## src/rtl/snn_core_param.sv

```systemverilog
// Parametrised input->hidden->output LIF spiking classifier with adaptive thresholds,
// host-loaded weights and a start/done FSM. Optional macro: SNN_LATERAL_INHIBIT_EN.
module snn_core_param #(
  parameter int unsigned NUM_IN        = 8,
  parameter int unsigned NUM_HID       = 4,
  parameter int unsigned NUM_OUT       = 10,
  parameter int unsigned WIDTH_P       = 3,
  parameter int unsigned POT_W         = 8,
  parameter int unsigned THRESHOLD     = 16,
  parameter int unsigned THRESHOLD_INC = 2,
  parameter int unsigned THRESHOLD_DEC = 1,
  parameter int unsigned THRESHOLD_MIN = 8,
  parameter int unsigned LEAK_SHIFT    = 1,
  parameter int unsigned CNT_W         = 8,
  parameter int unsigned STEPS_W       = 8,
  localparam int unsigned NW  = NUM_IN*NUM_HID + NUM_HID*NUM_OUT,
  localparam int unsigned AW  = $clog2(NW),
  localparam int unsigned OW  = $clog2(NUM_OUT)
) (
  input  logic               clk_i,
  input  logic               rst_i,
  input  logic               cfg_we_i,
  input  logic [AW-1:0]      cfg_addr_i,
  input  logic [WIDTH_P-1:0] cfg_wdata_i,
  input  logic               start_i,
  input  logic [STEPS_W-1:0] steps_i,
  input  logic [NUM_IN-1:0]  spike_in_i,
  output logic               busy_o,
  output logic               done_o,
  output logic [OW-1:0]      winner_o,
  output logic               winner_valid_o,
  input  logic [OW-1:0]      count_sel_i,
  output logic [CNT_W-1:0]   count_o,
  output logic [1:0]         dbg_state_o
);
  // Handshake: start_i is a level sampled only in IDLE; done_o is a one-cycle pulse
  // while in DONE, and winner_o/winner_valid_o/counts are stable from then until the next start.
  typedef enum logic [1:0] {IDLE = 2'd0, RUN = 2'd1, DRAIN = 2'd2, DONE = 2'd3} state_t;

  localparam int unsigned IHW = WIDTH_P + $clog2(NUM_IN);
  localparam int unsigned OHW = WIDTH_P + $clog2(NUM_HID);
  localparam logic [31:0] POT_MAX = 32'((64'd1 << POT_W) - 64'd1);
  localparam logic [31:0] CNT_MAX = 32'((64'd1 << CNT_W) - 64'd1);

  function automatic logic [POT_W-1:0] integrate(input logic [POT_W-1:0] v, input logic [31:0] cur);
    logic [31:0] s;
    s = 32'(v) - 32'(v >> LEAK_SHIFT) + cur;
    return (s > POT_MAX) ? POT_MAX[POT_W-1:0] : s[POT_W-1:0];
  endfunction

  function automatic logic [POT_W-1:0] thr_up(input logic [POT_W-1:0] thr);
    logic [31:0] t;
    t = 32'(thr) + THRESHOLD_INC;
    return (t > POT_MAX) ? POT_MAX[POT_W-1:0] : t[POT_W-1:0];
  endfunction

  function automatic logic [POT_W-1:0] thr_down(input logic [POT_W-1:0] thr);
    return (32'(thr) >= THRESHOLD_MIN + THRESHOLD_DEC) ? thr - POT_W'(THRESHOLD_DEC)
                                                       : POT_W'(THRESHOLD_MIN);
  endfunction

  state_t              state_q, state_d;
  logic [WIDTH_P-1:0]  w [NW];
  logic [POT_W-1:0]    v_h [NUM_HID];
  logic [POT_W-1:0]    thr_h [NUM_HID];
  logic [POT_W-1:0]    v_o [NUM_OUT];
  logic [POT_W-1:0]    thr_o [NUM_OUT];
  logic [NUM_HID-1:0]  hspk;
  logic [NUM_OUT-1:0]  ospk;
  logic [CNT_W-1:0]    count [NUM_OUT];
  logic [CNT_W-1:0]    count_nxt [NUM_OUT];
  logic [STEPS_W-1:0]  steps_left;
  logic                drain_ph;

  logic [NUM_IN-1:0]   spk_eff;
  logic [IHW-1:0]      cur_h [NUM_HID];
  logic [POT_W-1:0]    vn_h [NUM_HID];
  logic [OHW-1:0]      cur_o [NUM_OUT];
  logic [POT_W-1:0]    vn_o [NUM_OUT];
  logic [NUM_OUT-1:0]  cand_o, fire_o;
  logic [OW-1:0]       best_idx;
  logic [CNT_W-1:0]    best_cnt;
  logic                neuron_en;

  always_ff @(posedge clk_i) begin
    if (rst_i) state_q <= IDLE;
    else       state_q <= state_d;
  end

  always_comb begin
    state_d = state_q;
    case (state_q)
      IDLE:  if (start_i) state_d = (steps_i == '0) ? DRAIN : RUN;
      RUN:   if (steps_left == STEPS_W'(1)) state_d = DRAIN;
      DRAIN: if (drain_ph) state_d = DONE;
      DONE:  state_d = IDLE;
      default: state_d = IDLE;
    endcase
  end

  always_comb begin
    busy_o      = (state_q != IDLE);
    done_o      = (state_q == DONE);
    dbg_state_o = state_q;
    neuron_en   = (state_q == RUN) || (state_q == DRAIN);
  end

  // Output layer integrates the hidden spikes registered in the previous cycle.
  always_comb begin
    logic taken;
    spk_eff = (state_q == RUN) ? spike_in_i : '0;
    for (int h = 0; h < NUM_HID; h++) begin
      cur_h[h] = '0;
      for (int i = 0; i < NUM_IN; i++)
        if (spk_eff[i]) cur_h[h] = cur_h[h] + IHW'(w[h*NUM_IN + i]);
      vn_h[h] = integrate(v_h[h], 32'(cur_h[h]));
    end
    for (int o = 0; o < NUM_OUT; o++) begin
      cur_o[o] = '0;
      for (int h = 0; h < NUM_HID; h++)
        if (hspk[h]) cur_o[o] = cur_o[o] + OHW'(w[NUM_IN*NUM_HID + o*NUM_HID + h]);
      vn_o[o]   = integrate(v_o[o], 32'(cur_o[o]));
      cand_o[o] = (vn_o[o] >= thr_o[o]);
    end
    fire_o = cand_o;
    taken  = 1'b0;
`ifdef SNN_LATERAL_INHIBIT_EN
    for (int o = 0; o < NUM_OUT; o++) begin
      if (taken) fire_o[o] = 1'b0;
      taken = taken | cand_o[o];
    end
`endif
  end

  // Argmax looks at the post-update counts so a final increment is not missed.
  always_comb begin
    best_idx = '0;
    best_cnt = '0;
    for (int o = 0; o < NUM_OUT; o++) begin
      count_nxt[o] = count[o];
      if ((state_q != IDLE) && ospk[o] && (32'(count[o]) != CNT_MAX))
        count_nxt[o] = count[o] + CNT_W'(1);
    end
    for (int o = 0; o < NUM_OUT; o++)
      if (count_nxt[o] > best_cnt) begin
        best_cnt = count_nxt[o];
        best_idx = OW'(o);
      end
  end

  always_comb begin
    count_o = '0;
    if (32'(count_sel_i) < NUM_OUT) count_o = count[count_sel_i];
  end

  always_ff @(posedge clk_i) begin
    if (rst_i) begin
      for (int k = 0; k < NW; k++) w[k] <= '0;
      for (int h = 0; h < NUM_HID; h++) begin
        v_h[h]   <= '0;
        thr_h[h] <= POT_W'(THRESHOLD);
      end
      for (int o = 0; o < NUM_OUT; o++) begin
        v_o[o]   <= '0;
        thr_o[o] <= POT_W'(THRESHOLD);
        count[o] <= '0;
      end
      hspk           <= '0;
      ospk           <= '0;
      steps_left     <= '0;
      drain_ph       <= 1'b0;
      winner_o       <= '0;
      winner_valid_o <= 1'b0;
    end else begin
      drain_ph <= (state_q == DRAIN) && !drain_ph;
      if (cfg_we_i && (state_q == IDLE) && (32'(cfg_addr_i) < NW))
        w[cfg_addr_i] <= cfg_wdata_i;
      if (state_q == IDLE && start_i) begin
        steps_left     <= steps_i;
        winner_valid_o <= 1'b0;
        hspk           <= '0;
        ospk           <= '0;
        for (int h = 0; h < NUM_HID; h++) begin
          v_h[h]   <= '0;
          thr_h[h] <= POT_W'(THRESHOLD);
        end
        for (int o = 0; o < NUM_OUT; o++) begin
          v_o[o]   <= '0;
          thr_o[o] <= POT_W'(THRESHOLD);
          count[o] <= '0;
        end
      end else begin
        for (int o = 0; o < NUM_OUT; o++) count[o] <= count_nxt[o];
      end
      if (state_q == RUN) steps_left <= steps_left - STEPS_W'(1);
      if (neuron_en) begin
        for (int h = 0; h < NUM_HID; h++) begin
          hspk[h]  <= (vn_h[h] >= thr_h[h]);
          v_h[h]   <= (vn_h[h] >= thr_h[h]) ? '0 : vn_h[h];
          thr_h[h] <= (vn_h[h] >= thr_h[h]) ? thr_up(thr_h[h]) : thr_down(thr_h[h]);
        end
        // An inhibited candidate still discharges but adapts as a non-spiker.
        for (int o = 0; o < NUM_OUT; o++) begin
          ospk[o]  <= fire_o[o];
          v_o[o]   <= cand_o[o] ? '0 : vn_o[o];
          thr_o[o] <= fire_o[o] ? thr_up(thr_o[o]) : thr_down(thr_o[o]);
        end
      end
      if (state_q == DONE) begin
        winner_o       <= best_idx;
        winner_valid_o <= (best_cnt != '0);
      end
    end
  end
endmodule

```

## config.mk

```make
export PLATFORM = asap7
export DESIGN_NAME = snn_core_param
export DESIGN_NICKNAME = d
export VERILOG_FILES = /design/src/rtl/snn_core_param.sv
export SDC_FILE = /design/constraint.sdc
export NUM_CORES = 2
export LEC_CHECK = 0
export ABC_CLOCK_PERIOD_IN_PS = 3520
export BUFFER_PORTS_ARGS = -buffer_cell BUFx2_ASAP7_75t_R
export CORE_MARGIN = 0.75
export CORE_UTILIZATION = 60
export CORNER = TC
export CTS_BUF_LIST = BUFx4_ASAP7_75t_R
export DETAILED_ROUTE_END_ITERATION = 7
export GPL_ROUTABILITY_DRIVEN = 1
export PLACE_DENSITY = 0.79
export SYNTH_ARGS = -nofsm -noshare
export SYNTH_HDL_FRONTEND = slang
export SYNTH_SLANG_ARGS = --single-unit
```

## constraint.sdc

```tcl
# times in ps, capacitances in fF
create_clock -name clk_i -period 3520 [get_ports clk_i]
set_clock_uncertainty 20 [all_clocks]
set_input_delay 528 -clock clk_i [delete_from_list [all_inputs] [get_ports clk_i]]
set_output_delay 528 -clock clk_i [all_outputs]
set_load 3 [all_outputs]
```

# [Word level (Yosys, flattened, before mapping)]
# Memories as Yosys holds them, arrays and structs flattened.
# Index checks and enable logic that the tools add are counted.
# Widths: inputs -> output; s select.
[totals] regBits=30 ramBits=520 inputBits=34 output_inout_bits=17 word_cells=613 memories=6
[memory_table] name="w" depth=72 width=3 read_ports=72 rd_ports_with_merged_regs=0 write_ports=72 line_no="63" source="logic [WIDTH_P-1:0] w [NW];"
[memory_table] name="count" depth=10 width=8 read_ports=11 rd_ports_with_merged_regs=0 write_ports=10 line_no="70" source="logic [CNT_W-1:0] count [NUM_OUT];"
[memory_table] name="thr_o" depth=10 width=8 read_ports=10 rd_ports_with_merged_regs=0 write_ports=10 line_no="67" source="logic [POT_W-1:0] thr_o [NUM_OUT];"
[memory_table] name="v_o" depth=10 width=8 read_ports=10 rd_ports_with_merged_regs=0 write_ports=10 line_no="66" source="logic [POT_W-1:0] v_o [NUM_OUT];"
[memory_table] name="thr_h" depth=4 width=8 read_ports=4 rd_ports_with_merged_regs=0 write_ports=4 line_no="65" source="logic [POT_W-1:0] thr_h [NUM_HID];"
[memory_table] name="v_h" depth=4 width=8 read_ports=4 rd_ports_with_merged_regs=0 write_ports=4 line_no="64" source="logic [POT_W-1:0] v_h [NUM_HID];"
[op_classes] n_addsub=125 order_cmp=68 n_eq_ne=17 mux=279 bitwise=76 n_reduce_logical=35
[ops] cell="$mux 8" n=170
[ops] cell="$gt 32x8->1 const B" n=14
[ops] cell="$add 6x3->6" n=28
[ops] cell="$mux 6" n=28
[ops] cell="$add 5x3->5" n=30
[ops] cell="$mux 5" n=30
[ops] cell="$add 8x2->9 const B" n=14
[ops] cell="$gt 9x8->1 const B" n=14
[ops] cell="$sub 8x7->9" n=14
[ops] cell="$sub 8x1->8 const B" n=15
[ops] cell="$ge 8x4->1 const B" n=14
[ops] cell="$ge 8x8->1" n=14
[ops] cell="$add 9x6->10" n=10
[ops] cell="$add 8x1->8 const B" n=10
[ops] cell="$ne 8x8->1 const B" n=10
[ops] cell="$or 1x1->1" n=76
[ops] cell="$gt 8x8->1" n=9
[ops] cell="$mux 3" n=15
[ops] cell="$add 9x7->10" n=4
[ops] cell="$mux 4" n=10
[ops] cell="$logic_and 1x1->1" n=24
[ops] cell="$mux 10" n=2
[ops] cell="$mux 1" n=18
[ops] cell="$eq 8x1->1 const B" n=1
[ops] cell="17 further kinds" n=26

# [Longest topological paths before layout]
[depth] word_depth=26 depth_mapped=56 depth_no_buf=45

# [Worst setup path after synthesis]
# OpenSTA, ideal clock, no wires.
[synth_path] kind="input-to-reg" start="in spike_in_i[0]" end="mem thr_h[2][1]" setup_ps=17.6 arrival_time_ps=1803.1 t_required_ps=3482.4 setup_slack_ps=1679.2 path_stages=43 n_path_buf=3 cell_sequence="NAND2x1 BUFx2 NOR2x1 FAx1 OA22x2 INVx1 FAx1 AND3x1 AOI21x1 FAx1 OA21x2 INVx1 FAx1 AND3x1 AO21x1 FAx1 AO21x1 FAx1 [7 not listed] INVx1 AO21x1 OA21x2 OA21x2 AO221x1 FAx1 XOR2x2 XNOR2x2 OA21x2 AO21x1 MAJx2 AO21x1 BUFx2 INVx1 BUFx2 AO32x1 AO22x1 AND2x2"
[synth_rtl] item="start, declared" line_no="27" source="input logic [NUM_IN-1:0] spike_in_i,"
[synth_rtl] item="end, declared" line_no="65"

# [Worst setup path in the final report]
[layout_path] start="reg state_q[1] (netlist: dbg_state_o[1])" end="reg winner_o[1]"
[layout_via] elab_chain_cells=24 elab_cells_between_ends=59 cone_classes="10 x order compare; 1 x eq/ne; 27 x mux; 21 x reduce/logical"
[layout_rtl] item="start, declared" line_no="62" source="state_t state_q, state_d;"
[layout_rtl] item="start signal, assigned" line_no="87" source="else state_q <= state_d;"
[layout_rtl] item="$reduce_bool 2->1" line_no="141" source="if ((state_q != IDLE) && ospk[o] && (32'(count[o]) != CNT_MAX))"
[layout_rtl] item="$logic_and 1x1->1 (2 in series)" line_no="141"
[layout_rtl] item="$mux 8" line_no="141"
[layout_rtl] item="$gt 8x1->1" line_no="145" source="if (count_nxt[o] > best_cnt) begin"
[layout_rtl] item="$mux 8" line_no="145"
[layout_rtl] item="$gt 8x8->1" line_no="145"
[layout_rtl] item="$mux 8" line_no="145"
[layout_rtl] item="$gt 8x8->1" line_no="145"
[layout_rtl] item="[7 not listed]"
[layout_rtl] item="$gt 8x8->1" line_no="145"
[layout_rtl] item="$mux 8" line_no="145"
[layout_rtl] item="$gt 8x8->1" line_no="145"
[layout_rtl] item="$mux 8" line_no="145"
[layout_rtl] item="$gt 8x8->1" line_no="145"
[layout_rtl] item="$mux 8" line_no="145"
[layout_rtl] item="$gt 8x8->1" line_no="145"
[layout_rtl] item="$mux 4" line_no="145"
[layout_rtl] item="end signal, assigned" line_no="210" source="winner_o <= best_idx;"
[layout_rtl] item="end, declared" line_no="30" source="output logic [OW-1:0] winner_o,"
# Several ways; a longest one is shown, not always the timed one.
# A chain may end at the register's enable or synchronous reset.

==> impl_metrics.json <==
{
  "cts_sinks": 550,
  "dp_hpwl_mm": 9.43,
  "drive_gt1_share_pct": 32.3,
  "gp_congestion": 0.594,
  "first_pass_iters": 4,
  "hp-start": "ospk[6]",
  "reg2reg_from": "dbg_state_o[1]",
  "arrival_ps": 2353,
  "post-cts-setup-buffers": 0,
  "fp.dieW_um": 34.2,
  "numCtsBuffers": 100,
  "status": "finished clean",
  "worstPathMaxFanout": 20,
  "preCtsSetupSlack_ps": 1282,
  "rsz0062_at_grt": "false",
  "holdBufCountCts": 0,
  "crit_type": "register to register",
  "place_area_um2": 632,
  "crit_slowest_cell": "DFFHQNx1",
  "layout_min_cycle_time_ps": 2276,
  "final.setup.tns_ps": 0,
  "synth.net_count": 5491,
  "synthTopCellsByArea": "DFFHQNx1, XNOR2x2, AO21x1",
  "cts_resized": 0,
  "synthDistinctLibCells": 47,
  "holdPathStages": 1,
  "yosys.area.top_type": "DFFHQNx1",
  "fill_cells": 5455,
  "cp_common_cell": "AOI211x1",
  "die_y_um": 34.2,
  "design_area_um2": 648,
  "gr-total-overflow": 0,
  "grt_max_degree": 124,
  "drt_iter0_drc": 1200,
  "synth.most_common_cell": "INVx1",
  "end_kind": "register",
  "cp_data_required_time_ps": 3598,
  "final_nets": 5368,
  "tightestPinTransition_ps": 312,
  "start_kind": "register",
  "slew_violations": 0,
  "finalHoldViolCount": 0,
  "area_delta_synth_final_pct": 1.26,
  "yosysWarnings": 8,
  "r2r_slack_ps": 1245,
  "hold_end": "ospk[6]",
  "hp-class": "register to register",
  "rr_worst_depth": 44,
  "fmax_mhz": 439,
  "cts_max_level": 3,
  "cap_viol_max_count": 0,
  "netlist_instances": 5302,
  "synth-seq-area-share_pct": 25.1,
  "start_util_pct": 60.5,
  "synthTopCellsByCount": "INVx1, DFFHQNx1, AO21x1",
  "die-area_um2": 1170,
  "finalWorstSetupSlack_ps": 1245,
  "ios": 51,
  "via_per_inst": 8.33,
  "cts_tree": "done",
  "postRouteWirelength_mm": 13.0,
  "synth_ff_type": "DFFHQNx1",
  "clock_latency_ps": 118,
  "wl_per_cell_um": 2.35,
  "post_synth.cell_area_avg_um2": 0.121,
  "grt_pass1_wl_mm": 20.4,
  "ant_nets": 0,
  "fin_crit_sh_pct": 64.6,
  "slew_headroom_pct": 2.45,
  "cts_root_buf": "BUFx4",
  "async_flop_share_pct": 0,
  "grt_pass1_vias": 40900,
  "ys_ff_latch": 550,
  "core_um2": 1060,
  "synth_top_area_share_pct": 25.1,
  "clockBufferDepth": 3,
  "clk_pin_slew_worst_paths_ps": 19,
  "finalSetupViolCount": 0,
  "crit_path_max_incr_delay_ps": 118,
  "vias": 46200,
  "antenna_cells": 0,
  "drc": 0,
  "numPortBuffers": 50,
  "syn_area_um2": 640,
  "groute.usage.overall_pct": 13.2,
  "rows": 120,
  "rr_endpoint": "winner_o[1]"
}
flip-flops by register name, summed over array words and instances, names as in the netlist, 4 cells and up:
signal,flops
steps_left,8
v_o,80
thr_h,32
hspk,4
thr_o,80
v_h,32
winner_o,4
ospk,10
count,80
w,216
area by class of cell:
class                      count  area, um2  area share [%]
clock inverter                31       1.90           0.293
timing repair buffer          70       5.58           0.862
sequential                   550        160            24.8
tap                          301       8.78            1.35
inverter                     669       29.3            4.52
multi-input combinational   3788        428            66.0
clock buffer                 139       14.2            2.19
layout by cell type, fill, tap and decap left out, drive strengths merged, types with 154 or more instances in the layout:
master  count
FA        155
AO32      154
XNOR2     306
AND2      257
OAI21     191
OR2       198
NOR2      278
BUF       209
MAJ       159
INV       700
OR3       311
OA21      274
DFFHQN    550
AO21      434
NAND2     289
per-layer routing:
metal  vias to the layer above  wire length, um  track usage (%)
M1                       17600                -                -
M2                       25600             4780             32.0
M3                        2783             6550             27.5
M4                         241             1440             2.30
M5                           0              272             2.22
M6                           0                0                0
M7                           -                0                0
cells by family (layout without fill, tap and decap cells):
kind of cell	Yosys count	in the layout	synth area share [%]
compound gates	1459	1459	26.1
xor+xnor	387	387	9.71
fa+ha+maj	314	314	8.21
buf+inv	964	909	8.08
flops	550	550	25.1
simple gates	1628	1628	22.9
metrics by stage:
step	hold WS [ps]	utilization (%)	std cells
final	32.9	61.3	5548
after global routing	34.1	61.3	5548
after CTS	32.7	61.3	5548
after detailed placement	32.7	59.8	5378
after global placement	31.8	59.8	5378
after floorplan	29.8	-	5302
worst max path at each step:
stage,from,to,slack [ps]
after detailed placement,dbg_state_o[1],winner_o[1],1282
after floorplan,spike_in_i[0],thr_h[2][1],1679
after CTS,dbg_state_o[1],winner_o[1],1280
after global routing,dbg_state_o[1],winner_o[1],1189
final,dbg_state_o[1],winner_o[1],1245
after global placement,dbg_state_o[1],winner_o[1],1308
worst max-delay path: cells and delay by family (launching register included):
kind            cells  cell delay [ps]
compound gates     22             1110
xor+xnor            2               87
fa+ha+maj           1               37
buf+inv             1               51
flops               1              118
simple gates       18              805
Power is not shown: default switching activity piles up to over one toggle a cycle in this logic, so the estimate is an artifact.
